File: src/rtl/fetch_sequencer_pkg.sv
// Shared state encodings and constants for the fetch sequencer and its phase ring.
package fetch_sequencer_pkg;

  typedef enum logic [1:0] {
    SEQ_RST_WAIT = 2'd0,
    SEQ_FETCH    = 2'd1,
    SEQ_EXEC     = 2'd2
  } seqState_e;

  localparam int PHASE_FETCH      = 0;
  localparam int DEFAULT_RESET_PC = 0;

endpackage

File: src/rtl/fetch_sequencer_phase_ring.sv
// One-hot phase rotator: holds by default, rotates on advance, snaps to the fetch bit on loadFetch.
module fetch_sequencer_phase_ring
  import fetch_sequencer_pkg::*;
#(
  parameter int NUM_PHASES = 5
) (
  input  logic                  clk,
  input  logic                  Reset,
  input  logic                  advance,
  input  logic                  loadFetch,
  output logic [NUM_PHASES-1:0] phase
);

  localparam logic [NUM_PHASES-1:0] FETCH_ONEHOT = NUM_PHASES'(1) << PHASE_FETCH;

  // NOTE: sequential state uses non-blocking assignments so every register
  // samples its inputs from before the edge, independent of statement order.
  always_ff @(posedge clk or negedge Reset) begin
    if (!Reset) begin
      phase <= FETCH_ONEHOT;
    end else if (loadFetch) begin
      phase <= FETCH_ONEHOT;
    end else if (advance) begin
      phase <= {phase[NUM_PHASES-2:0], phase[NUM_PHASES-1]};
    end
  end

endmodule

File: src/rtl/fetch_sequencer.sv
// Fetch/execute sequencer: req/ack instruction fetch, one-hot execute phases, PC and retire counter.
module fetch_sequencer
  import fetch_sequencer_pkg::*;
#(
  parameter int              ADDR_W     = 8,
  parameter int              INST_W     = 25,
  parameter int              NUM_PHASES = 5,   // legal range 3..16
  parameter int              CNT_W      = 16,
  parameter logic [ADDR_W-1:0] RESET_PC = ADDR_W'(DEFAULT_RESET_PC)
) (
  input  logic                  clk,
  input  logic                  Reset,
  output logic                  imem_req,
  output logic [ADDR_W-1:0]     imem_addr,
  input  logic                  imem_ack,
  input  logic [INST_W-1:0]     imem_data,
  input  logic                  stall,
  input  logic                  redirect_valid,
  input  logic [ADDR_W-1:0]     redirect_addr,
  output logic [NUM_PHASES-1:0] phase,
  output logic [INST_W-1:0]     inst,
  output logic                  inst_valid,
  output logic [ADDR_W-1:0]     pc,
  output logic [ADDR_W-1:0]     pc_plus1,
  output logic [CNT_W-1:0]      retire_cnt
);

  seqState_e         state;
  logic              reqQ;
  logic [ADDR_W-1:0] pcQ;
  logic [INST_W-1:0] instQ;
  logic              instValidQ;
  logic [CNT_W-1:0]  retireQ;

  logic fetchDone;
  logic inExec;
  logic lastPhase;
  logic execStep;
  logic retireNow;

  // reqQ is only ever high in FETCH, so an ack outside a request falls through.
  assign fetchDone = reqQ & imem_ack;
  assign inExec    = (state == SEQ_EXEC);
  assign lastPhase = phase[NUM_PHASES-1];
  assign execStep  = inExec & ~stall & ~lastPhase;
  assign retireNow = inExec & ~stall & lastPhase;

  fetch_sequencer_phase_ring #(
    .NUM_PHASES(NUM_PHASES)
  ) u_phase_ring (
    .clk      (clk),
    .Reset    (Reset),
    .advance  (fetchDone | execStep),
    .loadFetch(retireNow),
    .phase    (phase)
  );

  always_ff @(posedge clk or negedge Reset) begin
    if (!Reset) begin
      state      <= SEQ_RST_WAIT;
      reqQ       <= 1'b0;
      pcQ        <= RESET_PC;
      instQ      <= '0;
      instValidQ <= 1'b0;
      retireQ    <= '0;
    end else begin
      case (state)
        SEQ_RST_WAIT: begin
          state <= SEQ_FETCH;
          reqQ  <= 1'b1;
        end
        SEQ_FETCH: begin
          if (fetchDone) begin
            instQ      <= imem_data;
            instValidQ <= 1'b1;
            reqQ       <= 1'b0;
            state      <= SEQ_EXEC;
          end
        end
        SEQ_EXEC: begin
          // Redirects are only honoured on the edge that retires the instruction.
          if (retireNow) begin
            pcQ        <= redirect_valid ? redirect_addr : pcQ + ADDR_W'(1);
            retireQ    <= retireQ + CNT_W'(1);
            instValidQ <= 1'b0;
            reqQ       <= 1'b1;
            state      <= SEQ_FETCH;
          end
        end
        default: begin
          state <= SEQ_RST_WAIT;
          reqQ  <= 1'b0;
        end
      endcase
    end
  end

  assign imem_req   = reqQ;
  assign imem_addr  = pcQ;
  assign pc         = pcQ;
  assign pc_plus1   = pcQ + ADDR_W'(1);
  assign inst       = instQ;
  assign inst_valid = instValidQ;
  assign retire_cnt = retireQ;

endmodule

File: config.mk
export PLATFORM = asap7
export DESIGN_NAME = fetch_sequencer
export DESIGN_NICKNAME = d
export VERILOG_FILES = /design/src/rtl/fetch_sequencer_pkg.sv /design/src/rtl/fetch_sequencer_phase_ring.sv /design/src/rtl/fetch_sequencer.sv
export SDC_FILE = /design/constraint.sdc
export NUM_CORES = 1
export LEC_CHECK = 0
export BUFFER_PORTS_ARGS = -buffer_cell BUFx2_ASAP7_75t_R
export CORE_ASPECT_RATIO = 1.1
export CORE_UTILIZATION = 47
export CORNER = WC
export CTS_CLUSTER_DIAMETER = 5
export DETAILED_ROUTE_END_ITERATION = 8
export PLACE_DENSITY = 0.83
export SYNTH_ARGS = -nofsm -noshare
export SYNTH_HDL_FRONTEND = slang
export SYNTH_SLANG_ARGS = --single-unit
File: constraint.sdc
# times in ps, capacitances in fF
create_clock -name clk -period 450 [get_ports clk]
set_clock_uncertainty 20 [all_clocks]
set_input_delay 45 -clock clk [delete_from_list [all_inputs] [get_ports clk]]
set_output_delay 45 -clock clk [all_outputs]
set_load 1 [all_outputs]
After elaboration in Yosys (flattened, before gate mapping)
Index checks and enable logic that the tools add are counted.
W data, S select, Z words.
{ "op_classes": {"multipliers": 0, "addsub": 2, "eq_ne": 4, "bitwise": 7, "n_shift": 0, "reduce_logical": 7, "n_mux": 12, "n_lt_le_gt_ge": 0, "div": 0} }
{ "ops": {"columns": ["operator", "count"], "rows": [
  ["$add A16 B1 Y16 const B", 1],
  ["$mux W5", 2],
  ["$add A8 B1 Y8 const B", 1],
  ["$mux W8", 1],
  ["$pmux W2 S3", 1],
  ["$reduce_and A2 Y1", 3],
  ["$and A1 B1 Y1", 4],
  ["$mux W1", 4],
  ["$mux W2", 2],
  ["$reduce_bool A2 Y1", 2],
  ["$pmux W1 S3", 1],
  ["$reduce_and A3 Y1", 1],
  ["$eq A2 B1 Y1 const B", 1],
  ["$eq A2 B2 Y1 const B", 1],
  ["$logic_not A2 Y1", 1],
  ["$ne A2 B1 Y1 const B", 1],
  ["$ne A2 B2 Y1 const B", 1],
  ["$not A1 Y1", 2],
  ["$pmux W1 S2", 1],
  ["$or A1 B1 Y1", 1]
]} }
{ "totals": {"elab_cells": 39, "reg_bits": 58, "inputBits": 38, "ram_bits": 0, "rom_bits": 0, "latch_bits": 0, "memories": 0, "out_inout_bits": 72} }

Depth between registers and ports, before layout
Gate-level depths: netlist (run 1).
{ "depth": {"depth_word": 6, "depth_mapped": 6, "mapped_depth_nobuf": 4} }

Modules after synthesis
Synthesis (run 1) repeated with hierarchy kept, for this count alone.
{ "unflattened": {"cells_unflattened": 301, "area_unflattened_um2": 42.865} }
{ "by_module_without_submodules": {"columns": ["mod", "area_per_inst_um2", "cells_each", "n_inst"], "rows": [
  ["fetch_sequencer", 38.841, 273, 1],
  ["fetch_sequencer_phase_ring", 4.024, 28, 1]
]} }

Least setup slack after synthesis (run 1)
OpenSTA, ideal clock, no wires.
{ "synth_path": {"path_type": "register to register", "start": "register retireQ[0], in the netlist retire_cnt[0]", "end": "register retireQ[9], in the netlist retire_cnt[9]", "setup_slack_ps": 1.1, "setup_time_ps": 34.2, "arrival_ps": 394.7, "stages_incl_launch_ff": 6, "period_less_slack_ps": 448.9, "path_cell_list": "DFFASRHQNx1 OR4x1 OR5x2 BUFx6f OR3x1 XNOR2x2"} }
{ "synth_between": {"elab_chain_cells": 1} }
{ "synth_rtl": {"columns": ["item", "line_no", "rtl"], "rows": [
  ["start, declared", "fetch_sequencer.sv:33", "logic [CNT_W-1:0] retireQ;"],
  ["start signal, assigned", "fetch_sequencer.sv:84", "retireQ <= retireQ + CNT_W'(1);"],
  ["$add A16 B1 Y16", "fetch_sequencer.sv:84", null]
]} }
No other way between the ends.
A chain may end at the register's enable or synchronous reset.

Worst setup path in the final report (run 1)
{ "layout_path": {"start": "register pcQ[1], in the netlist imem_addr[1]", "end": "output pc_plus1[6]"} }
{ "layout_between": {"elab_chain_cells": 1} }
{ "layout_rtl": {"columns": ["item", "line_no", "rtl"], "rows": [
  ["start, declared", "fetch_sequencer.sv:30", "logic [ADDR_W-1:0] pcQ;"],
  ["start signal, assigned", "fetch_sequencer.sv:83", "pcQ <= redirect_valid ? redirect_addr : pcQ + ADDR_W'(1);"],
  ["$add A8 B1 Y8", "fetch_sequencer.sv:101", "assign pc_plus1 = pcQ + ADDR_W'(1);"],
  ["end, declared", "fetch_sequencer.sv:24", "output logic [ADDR_W-1:0] pc_plus1,"]
]} }
No other way between the ends.

==> impl_metrics.json, run 1 <==
{
  "synth.avg_cell_area_um2": 0.145,
  "final_cell_mix": "BUFx2, INVx1, DFFASRHQNx1, TIEHIx1, AO21x1",
  "hold_path.class": "input port to register",
  "setup_viol": 8,
  "syn-instance-count": 288,
  "critical_path_peak_fanout": 4,
  "diodes": 0,
  "initial_core_util_pct": 48.2,
  "top_layer_used": "M5",
  "cts_root_buffer": "BUFx2",
  "wl_m2_um": 356,
  "via_count": 3587,
  "slew_viol_final": 0,
  "clk_latency_ps": 94,
  "final.setup.worst_slack_ps": -37.1,
  "cap_violations": 0,
  "avgRoutedWirePerCell_um": 1.58,
  "start_kind": "register",
  "violations": "negative setup slack",
  "rr_worst_depth": 5,
  "cp.arrival_ps": 422,
  "track_usage_pct": 9.37,
  "dr_wl_m3_um": 476,
  "max_slew_margin_pct": 51.7,
  "r2r-end": "retire_cnt[12]$_DFFE_PN0P_",
  "grt_max_degree": 41,
  "finalWirelength_um": 992,
  "drt-pass1-iter-count": 3,
  "die_w_um": 11.0,
  "grt.overflow.total": 0,
  "drc": 0,
  "min_period_ps": 487,
  "clock_path_buffers": 2,
  "async_flop_share_pct": 100,
  "drive_gt1_share_pct": 48.7,
  "critPathLaunch": "imem_addr[1]$_DFFE_PN0P_",
  "grt_pass1_wl_mm": 1.58,
  "endpoint_kind": "output port",
  "cts_num_sinks": 57,
  "htreeDepth": 3,
  "hold_ws_ps": 6.81,
  "dp_hpwl_um": 644,
  "core_um2": 86.6,
  "synth.top_cell.area_share_pct": 51.8,
  "fin_crit_sh_pct": 108,
  "synth_cell_type_count": 29,
  "area_delta_synth_final_pct": 49.8,
  "status": "complete, but fails checks",
  "netlist_area_um2": 41.7,
  "drt_iter0_markers": 84,
  "fillers": 427,
  "die_area_um2": 130,
  "die_y_um": 11.9,
  "crit_type": "register to output port",
  "cts_tree": "done",
  "vdd_ir_drop_max_uv": 2740,
  "tightest_slew_ps": 155,
  "clkTransAtPathRegs_ps": 49,
  "powerDensity_nw_per_um2": 9690,
  "viasPerCell": 5.73,
  "cp-endpoint": "pc_plus1[6]",
  "ys_seq_area_share_pct": 51.8,
  "ys_ff_latch": 57,
  "max_clock_freq_mhz": 2050,
  "rsz0062_at_grt": "true",
  "cp.required_ps": 385,
  "hold_violations": 0,
  "nets": 587,
  "synthFlopType": "DFFASRHQNx1",
  "yosys.area.top_type": "DFFASRHQNx1",
  "wl_m4_um": 105,
  "final_common_cell": "BUFx2",
  "rrSetupSlack_ps": -14,
  "io_buffers": 109,
  "grt_pass1_vias": 3478,
  "rows": 36,
  "r2r-start": "retire_cnt[2]$_DFFE_PN0P_",
  "cts_buffers": 9,
  "postRouteAntennaNets": 0,
  "routabilityCongestion": 0.510,
  "yosysWarnings": 1,
  "setup_tns_ps": -146,
  "synth_area_leaders": "DFFASRHQNx1, AO21x1, INVx1",
  "power.leakage_nw": 598,
  "ios": 110
}
[sequential cells by signal (all words and copies together) (netlist names)]
| register | count |
|---|---|
| state | 1 |
| imem_req | 1 |
| retire_cnt | 16 |
| imem_addr | 8 |
| inst | 25 |
| inst_valid | 1 |
| u_phase_ring.phase | 5 |
[timing repair]
action | 4_1_cts | 5_1_grt
hold buffers | 68 | 10
gates cloned | 0 | 0
setup buffers | 6 | 5
endpoints found under the setup margin | 9 | 15
pin swaps | 6 | 8
endpoints found under the hold margin | 75 | 10
[worst min path at each step]
stage / slack (ps) / from / cells past startpoint / endpoint
detailed placement: 62 / imem_data[20] / 2 / inst[20]$_DFFE_PN0P_
CTS: 0.2 / imem_data[2] / 4 / inst[2]$_DFFE_PN0P_
global placement: 61 / redirect_addr[7] / 3 / imem_addr[7]$_DFFE_PN0P_
global route: 0.8 / redirect_addr[3] / 4 / imem_addr[3]$_DFFE_PN0P_
finish: 7 / redirect_addr[7] / 5 / imem_addr[7]$_DFFE_PN0P_
floorplan: -18 / Reset / 0 / u_phase_ring.phase[0]$_DFFE_PN1P_
[stage by stage]
stage | cells | power, mW | instance area (um2) | worst slack (ps) | util (%)
2_1_floorplan | 344 | 0.402 | 44.2 | 1.08 | -
4_1_cts | 611 | 0.599 | 61.2 | -40.2 | 70.6
3_5_place_dp | 521 | 0.500 | 54.0 | -6.33 | 62.3
5_1_grt | 626 | 0.631 | 62.5 | -59.2 | 72.2
3_3_place_gp | 521 | 0.496 | 54.0 | 0.601 | 62.3
6_report | 626 | 0.606 | 62.5 | -37.1 | 72.2
[cell type report]
type / instances / area (um2) / area share (%)
Sequential cell: 57 / 21.6 / 34.6
Inverter: 59 / 2.60 / 4.15
Tie cell: 57 / 2.49 / 3.99
Clock buffer: 12 / 1.27 / 2.03
Multi-Input combinational cell: 150 / 15.9 / 25.5
Clock inverter: 4 / 0.379 / 0.606
Timing Repair Buffer: 215 / 16.1 / 25.8
Tap cell: 72 / 2.10 / 3.36
[worst max-delay path: stages, from the launching register on]
cell and delay (ps):
DFFASRHQNx1 103, OR5x1 100, NOR2x1 37, XNOR2x2 61, BUFx3 28
[synth_stat cells (all sizes together) (2+ instances only)]
cell,instances
INV,59
DFFASRHQN,57
AO21,37
NOR2,27
BUF,21
XNOR2,18
OR3,13
AO22,9
AND2,8
OR4,8
OA21,7
OAI21,5
AND3,3
OR5,3
AOI22,2
NAND2,2
NOR3,2
[cells by family after synthesis]
logic type      synth area share, %
compound gates                 15.0
xor+xnor                       7.44
buf+inv                        10.1
flops                          51.8
other cells                   0.105
simple gates                   15.6
[power breakdown]
group          switching [mW]  total [mW]  internal [mW]
logic                   0.135       0.298          0.163
clock network          0.0463      0.0879         0.0416
registers              0.0351       0.220          0.185
[metal layers]
layer | up-vias | global-route usage, %
M1 | 1367 | -
M2 | 1916 | 20.2
M3 | 244 | 18.9
M4 | 60 | 3.21
M5 | 0 | 3.84
M6 | 0 | 0
M7 | - | 0
Power figures use the tool's default switching activity.
==> inputs of run 2 (changes only) <==
CORE_ASPECT_RATIO = 1.75   (was 1.1)
PLACE_DENSITY = 0.78   (was 0.83)
==> run 2 against run 1 <==
- the run still ends with negative setup slack unresolved
- global-route usage down 0.45 points
- core utilization fell by 0.37 points
- highest routed layer unchanged
- final cell count increased by 0.32%
- largest cell class unchanged
- sequential power about the same
- combinational power about the same
==> impl_metrics.json, run 2 (synthesis gave the netlist of run 1 again) <==
{
  "status": "complete, but fails checks",
  "violations": "negative setup slack",
  "via_count": 3484,
  "final_cell_mix": "BUFx2, INVx1, DFFASRHQNx1, TIEHIx1, AO21x1",
  "cts_num_sinks": 57,
  "powerDensity_nw_per_um2": 9710,
  "rows": 45,
  "area_delta_synth_final_pct": 47.9,
  "grt_max_degree": 37,
  "crit_slowest_cell": "OR5x1",
  "grt_pass1_wl_mm": 1.52,
  "final_common_cell": "BUFx2",
  "ios": 110,
  "max_slew_margin_pct": 24.6,
  "drt_iter0_markers": 33,
  "register_area_um2": 21.6,
  "die_y_um": 14.5,
  "multi_input_area_um2": 16.0,
  "hold_ws_ps": 7.50,
  "final.setup.worst_slack_ps": -21.2,
  "core_um2": 85.9,
  "crit_type": "register to output port",
  "drive_gt1_share_pct": 46.8,
  "cp.arrival_ps": 406,
  "switchingPower_mw": 0.205,
  "vdd_ir_drop_max_uv": 2250,
  "cellInternalPower_mw": 0.393,
  "diodes": 0,
  "clkTransAtPathRegs_ps": 28,
  "postRouteAntennaNets": 0,
  "top_layer_used": "M5",
  "clk_latency_ps": 88,
  "p_clk_share_pct": 14.1,
  "start_kind": "register",
  "dp_hpwl_um": 675,
  "swShare_pct": 34.3,
  "pwr-share-seq_pct": 36.7,
  "nets": 575,
  "clock_path_buffers": 2,
  "cts_tree": "done",
  "wl_m2_um": 310,
  "critPathMaxStageDelay_ps": 97,
  "fin_crit_sh_pct": 105,
  "dr_wl_m3_um": 501,
  "endpoint_kind": "output port",
  "hold_path.class": "input port to register",
  "drc": 0,
  "p_comb_share_pct": 49.2,
  "setup_viol": 4,
  "hold_violations": 0,
  "slew_viol_final": 0,
  "critical_path_peak_fanout": 3,
  "cts_root_buffer": "BUFx4",
  "cp_cell_sequence": "OR5x1 > NOR3x1 > XNOR2x2 > BUFx3",
  "min_period_ps": 471,
  "setup_tns_ps": -51.1,
  "die_area_um2": 132,
  "wl_m4_um": 90,
  "grt.overflow.total": 0,
  "fin_total_pwr_mw": 0.599,
  "avgRoutedWirePerCell_um": 1.52,
  "tightest_slew_ps": 241,
  "power.leakage_nw": 574,
  "rsz0062_at_grt": "true",
  "viasPerCell": 5.55,
  "grt_pass1_vias": 3354,
  "htreeDepth": 3,
  "die_w_um": 9.12,
  "initial_core_util_pct": 48.5,
  "finalWirelength_um": 955,
  "io_buffers": 109,
  "cap_violations": 0,
  "routabilityCongestion": 0.546,
  "track_usage_pct": 8.92,
  "drt-pass1-iter-count": 4,
  "fillers": 470,
  "cp.required_ps": 385,
  "max_clock_freq_mhz": 2120,
  "cts_buffers": 9,
  "largest_reg_flops": 25
}
[run 2: per-layer routing]
layer  track usage (%)  up-vias
M1                   -     1345
M2                16.3     1846
M3                19.6      232
M4                3.63       61
M5                4.02        0
M6                   0        0
M7                   0        -
[run 2: repair_timing]
action | in CTS | in global routing
hold buffers | 65 | 0
gates resized for setup | 2 | 0
setup buffers | 5 | 5
pin swaps | 4 | 5
hold endpoints to repair | 69 | 0
endpoints found under the setup margin | 5 | 9
gates cloned | 0 | 1
[run 2: through the flow]
step	worst slack, ps	util (%)	cell area [um2]	std cells
floorplan	1.08	-	44.2	344
global placement	4.25	63.6	54.6	540
detailed placement	-1.43	63.6	54.6	540
CTS	-23.2	71.2	61.2	622
global route	-34.8	71.8	61.7	628
finish	-21.2	71.8	61.7	628
[run 2: path summary, 6_finish.rpt]
path / start / to / slack, ps / cells past startpoint
worst max-delay path: imem_addr[4]$_DFFE_PN0P_ / pc_plus1[7] / -21 / 4
worst min-delay path: redirect_valid / imem_addr[6]$_DFFE_PN0P_ / 7 / 3
worst max register to register: retire_cnt[2]$_DFFE_PN0P_ / retire_cnt[12]$_DFFE_PN0P_ / 5 / 5
worst min register to register: imem_addr[7]$_DFFE_PN0P_ / imem_addr[7]$_DFFE_PN0P_ / 83 / 1
max in group asynchronous: Reset / inst[13]$_DFFE_PN0P_ / 270 / 5
min in group asynchronous: Reset / u_phase_ring.phase[0]$_DFFE_PN1P_ / 19 / 5
[run 2: area by class of cell]
type | count | share of cell area, %
flip-flops and latches | 57 | 35.0
multi-input cells | 151 | 25.9
repair buffers | 202 | 24.2
well taps | 90 | 4.25
inverters | 59 | 4.20
tie cells | 57 | 4.04
clock buffers | 12 | 2.39
[run 2: power groups by stage]
stage | sequential [mW] | clock (mW) | combinational (mW)
floorplan | 0.224 | 0 | 0.178
global placement | 0.221 | 0 | 0.277
detailed placement | 0.222 | 0 | 0.281
CTS | 0.219 | 0.0847 | 0.293
global route | 0.223 | 0.0896 | 0.312
finish | 0.220 | 0.0843 | 0.295
[run 2: worst max-delay path, delay by kind of cell, from the launching register on]
family	cells	cell delay, ps
flip-flops	1	94
AND/OR/NAND/NOR	2	133
XOR/XNOR	1	62
buffers and inverters	1	28
==> inputs of run 3 (changes only) <==
RECOVER_POWER = 50   (was not set)
SYNTH_HIERARCHICAL = 1   (was not set)
SYNTH_MINIMUM_KEEP_SIZE = 0   (was not set)
==> run 3 against run 2 <==
- the flow still finishes with violations (negative setup slack)
- maximum frequency shrank 1.0%
- global-route usage grew 0.50 points
- clock power shrank 3.3%
- non-clock buffer count grew 2
- register-to-register slack lost 2 ps
- total power grew 3.5%
- setup slack lost 4.9 ps
- first-iteration DRC count grew 30%
- critical path type unchanged
- highest routed layer unchanged
==> impl_metrics.json, run 3 <==
{
  "status": "complete, but fails checks",
  "violations": "negative setup slack",
  "synthFlopType": "DFFASRHQNx1",
  "htreeDepth": 3,
  "final_common_cell": "BUFx2",
  "ys_seq_area_share_pct": 50.4,
  "hold_ws_ps": 15.0,
  "powerDensity_nw_per_um2": 9990,
  "ios": 110,
  "crit_type": "register to output port",
  "slew_viol_final": 0,
  "avgRoutedWirePerCell_um": 1.55,
  "hold_violations": 0,
  "netlist_area_um2": 42.9,
  "drive_gt1_share_pct": 45.8,
  "track_usage_pct": 9.42,
  "dp_cells": 549,
  "synth_area_leaders": "DFFASRHQNx1, AO21x1, INVx1",
  "cp.required_ps": 385,
  "viasPerCell": 5.53,
  "max_slew_margin_pct": 36.3,
  "grt_pass1_vias": 3526,
  "hold_path.class": "input port to register",
  "die_area_um2": 135,
  "rows": 46,
  "dr_wl_m3_um": 537,
  "setup_viol": 3,
  "grt_pass1_wl_mm": 1.63,
  "drc": 0,
  "clk_latency_ps": 86,
  "cts_buffers": 9,
  "cts_root_buffer": "BUFx4",
  "initial_core_util_pct": 48.1,
  "rr_worst_depth": 5,
  "ys_top_cells_by_count": "INVx1, DFFASRHQNx1, AO21x1",
  "wl_m4_um": 97,
  "max_clock_freq_mhz": 2100,
  "grt.overflow.total": 0,
  "core_um2": 89.2,
  "setup_tns_ps": -68.8,
  "ys_ff_latch": 57,
  "area_delta_synth_final_pct": 44.9,
  "cp.arrival_ps": 411,
  "drt_iter0_markers": 43,
  "fin_total_pwr_mw": 0.621,
  "final.setup.worst_slack_ps": -26.0,
  "instances_no_fill": 638,
  "diodes": 0,
  "fin_crit_sh_pct": 106,
  "io_buffers": 109,
  "power.leakage_nw": 567,
  "synth.avg_cell_area_um2": 0.142,
  "cts_tree": "done",
  "wl_m2_um": 289,
  "vdd_ir_drop_max_uv": 2020,
  "nets": 581,
  "postRouteAntennaNets": 0,
  "hold_path_depth": 3,
  "start_kind": "register",
  "critical_path_peak_fanout": 4,
  "clkTransAtPathRegs_ps": 28,
  "yosysMostFrequentCell": "INVx1",
  "synth_cell_type_count": 28,
  "finalWirelength_um": 990,
  "via_count": 3531,
  "largest_reg_flops": 25,
  "drt-pass1-iter-count": 4,
  "min_period_ps": 476,
  "rsz0062_at_grt": "true",
  "die_y_um": 14.6,
  "dp_hpwl_um": 700,
  "syn-instance-count": 301,
  "clock_path_buffers": 2,
  "synth.top_cell.area_share_pct": 50.4,
  "tightest_slew_ps": 204,
  "routabilityCongestion": 0.566,
  "cts_num_sinks": 57,
  "cap_violations": 0,
  "endpoint_kind": "output port",
  "yosys.area.top_type": "DFFASRHQNx1",
  "yosysWarnings": 33,
  "final_cell_mix": "BUFx2, INVx1, DFFASRHQNx1, TIEHIx1, AO21x1",
  "die_w_um": 9.22,
  "grt_max_degree": 35,
  "async_flop_share_pct": 100
}
run 3: cell types whose count changed after synthesis, moves of 5 or more:
cell / change
AO22x1: -6
NAND2x1: +6
OR3x1: -5
OR4x1: +8
run 3: layout make-up:
cell class	count	area, um2
clock buffers	14	1.49
fillers	431	27.1
inverters	62	2.74
multi-input cells	152	16.0
flip-flops and latches	57	21.6
well taps	92	2.68
tie cells	57	2.49
repair buffers	204	15.1
run 3: kinds of logic (layout without fill, tap and decap cells):
logic type	after synthesis	after routing	share of synthesized area [%]
XOR/XNOR	20	20	7.65
AND/OR/NAND/NOR	74	74	16.3
AO/OA/AOI/OAI	58	58	13.4
other	2	57	0.204
buffers and inverters	90	280	12.0
flip-flops	57	57	50.4
run 3: report_power, final:
part	leakage, nW	internal, mW	switching (mW)
logic	403	0.167	0.141
registers	140	0.190	0.0401
clock network	24.3	0.0446	0.0369
run 3: routing by layer:
metal	GRT usage [%]	part of all wire (%)	up-vias
M1	-	-	1361
M2	16.4	29	1860
M3	21.2	54	241
M4	3.38	9.8	69
M5	4.96	6.6	0
M6	0	0	0
M7	0	0	-
run 3: critical path: stages (launching register included):
cell         delay [ps]
DFFASRHQNx1          96
OR5x1               103
NOR3x1               35
XNOR2x2              62
BUFx3                28
run 3: stage by stage:
step,setup WS (ps),utilization (%),area [um2]
3_3_place_gp,3.75,61.7,55.0
2_1_floorplan,11.9,-,45.3
6_report,-26.0,69.6,62.1
3_5_place_dp,-2.37,61.7,55.0
5_1_grt,-43.2,69.6,62.1
4_1_cts,-29.4,69.1,61.7
run 3: worst paths after layout:
kind | from | endpoint | slack, ps
worst max register to register | retire_cnt[0]$_DFFE_PN0P_ | retire_cnt[10]$_DFFE_PN0P_ | 3
max in group asynchronous | Reset | u_phase_ring/phase[0]$_DFFE_PN1P_ | 264
worst min-delay path | redirect_addr[0] | imem_addr[0]$_DFFE_PN0P_ | 15
min in group asynchronous | Reset | retire_cnt[15]$_DFFE_PN0P_ | 41
worst min register to register | imem_addr[7]$_DFFE_PN0P_ | imem_addr[7]$_DFFE_PN0P_ | 81
worst max-delay path | imem_addr[4]$_DFFE_PN0P_ | pc_plus1[7] | -26
run 3: what timing repair did:
action / in CTS / in global routing
hold buffers: 65 / 0
setup buffers: 5 / 5
endpoints found under the hold margin: 62 / 0
pin swaps: 5 / 4
resized for setup: 3 / 4
setup endpoints to repair: 7 / 9
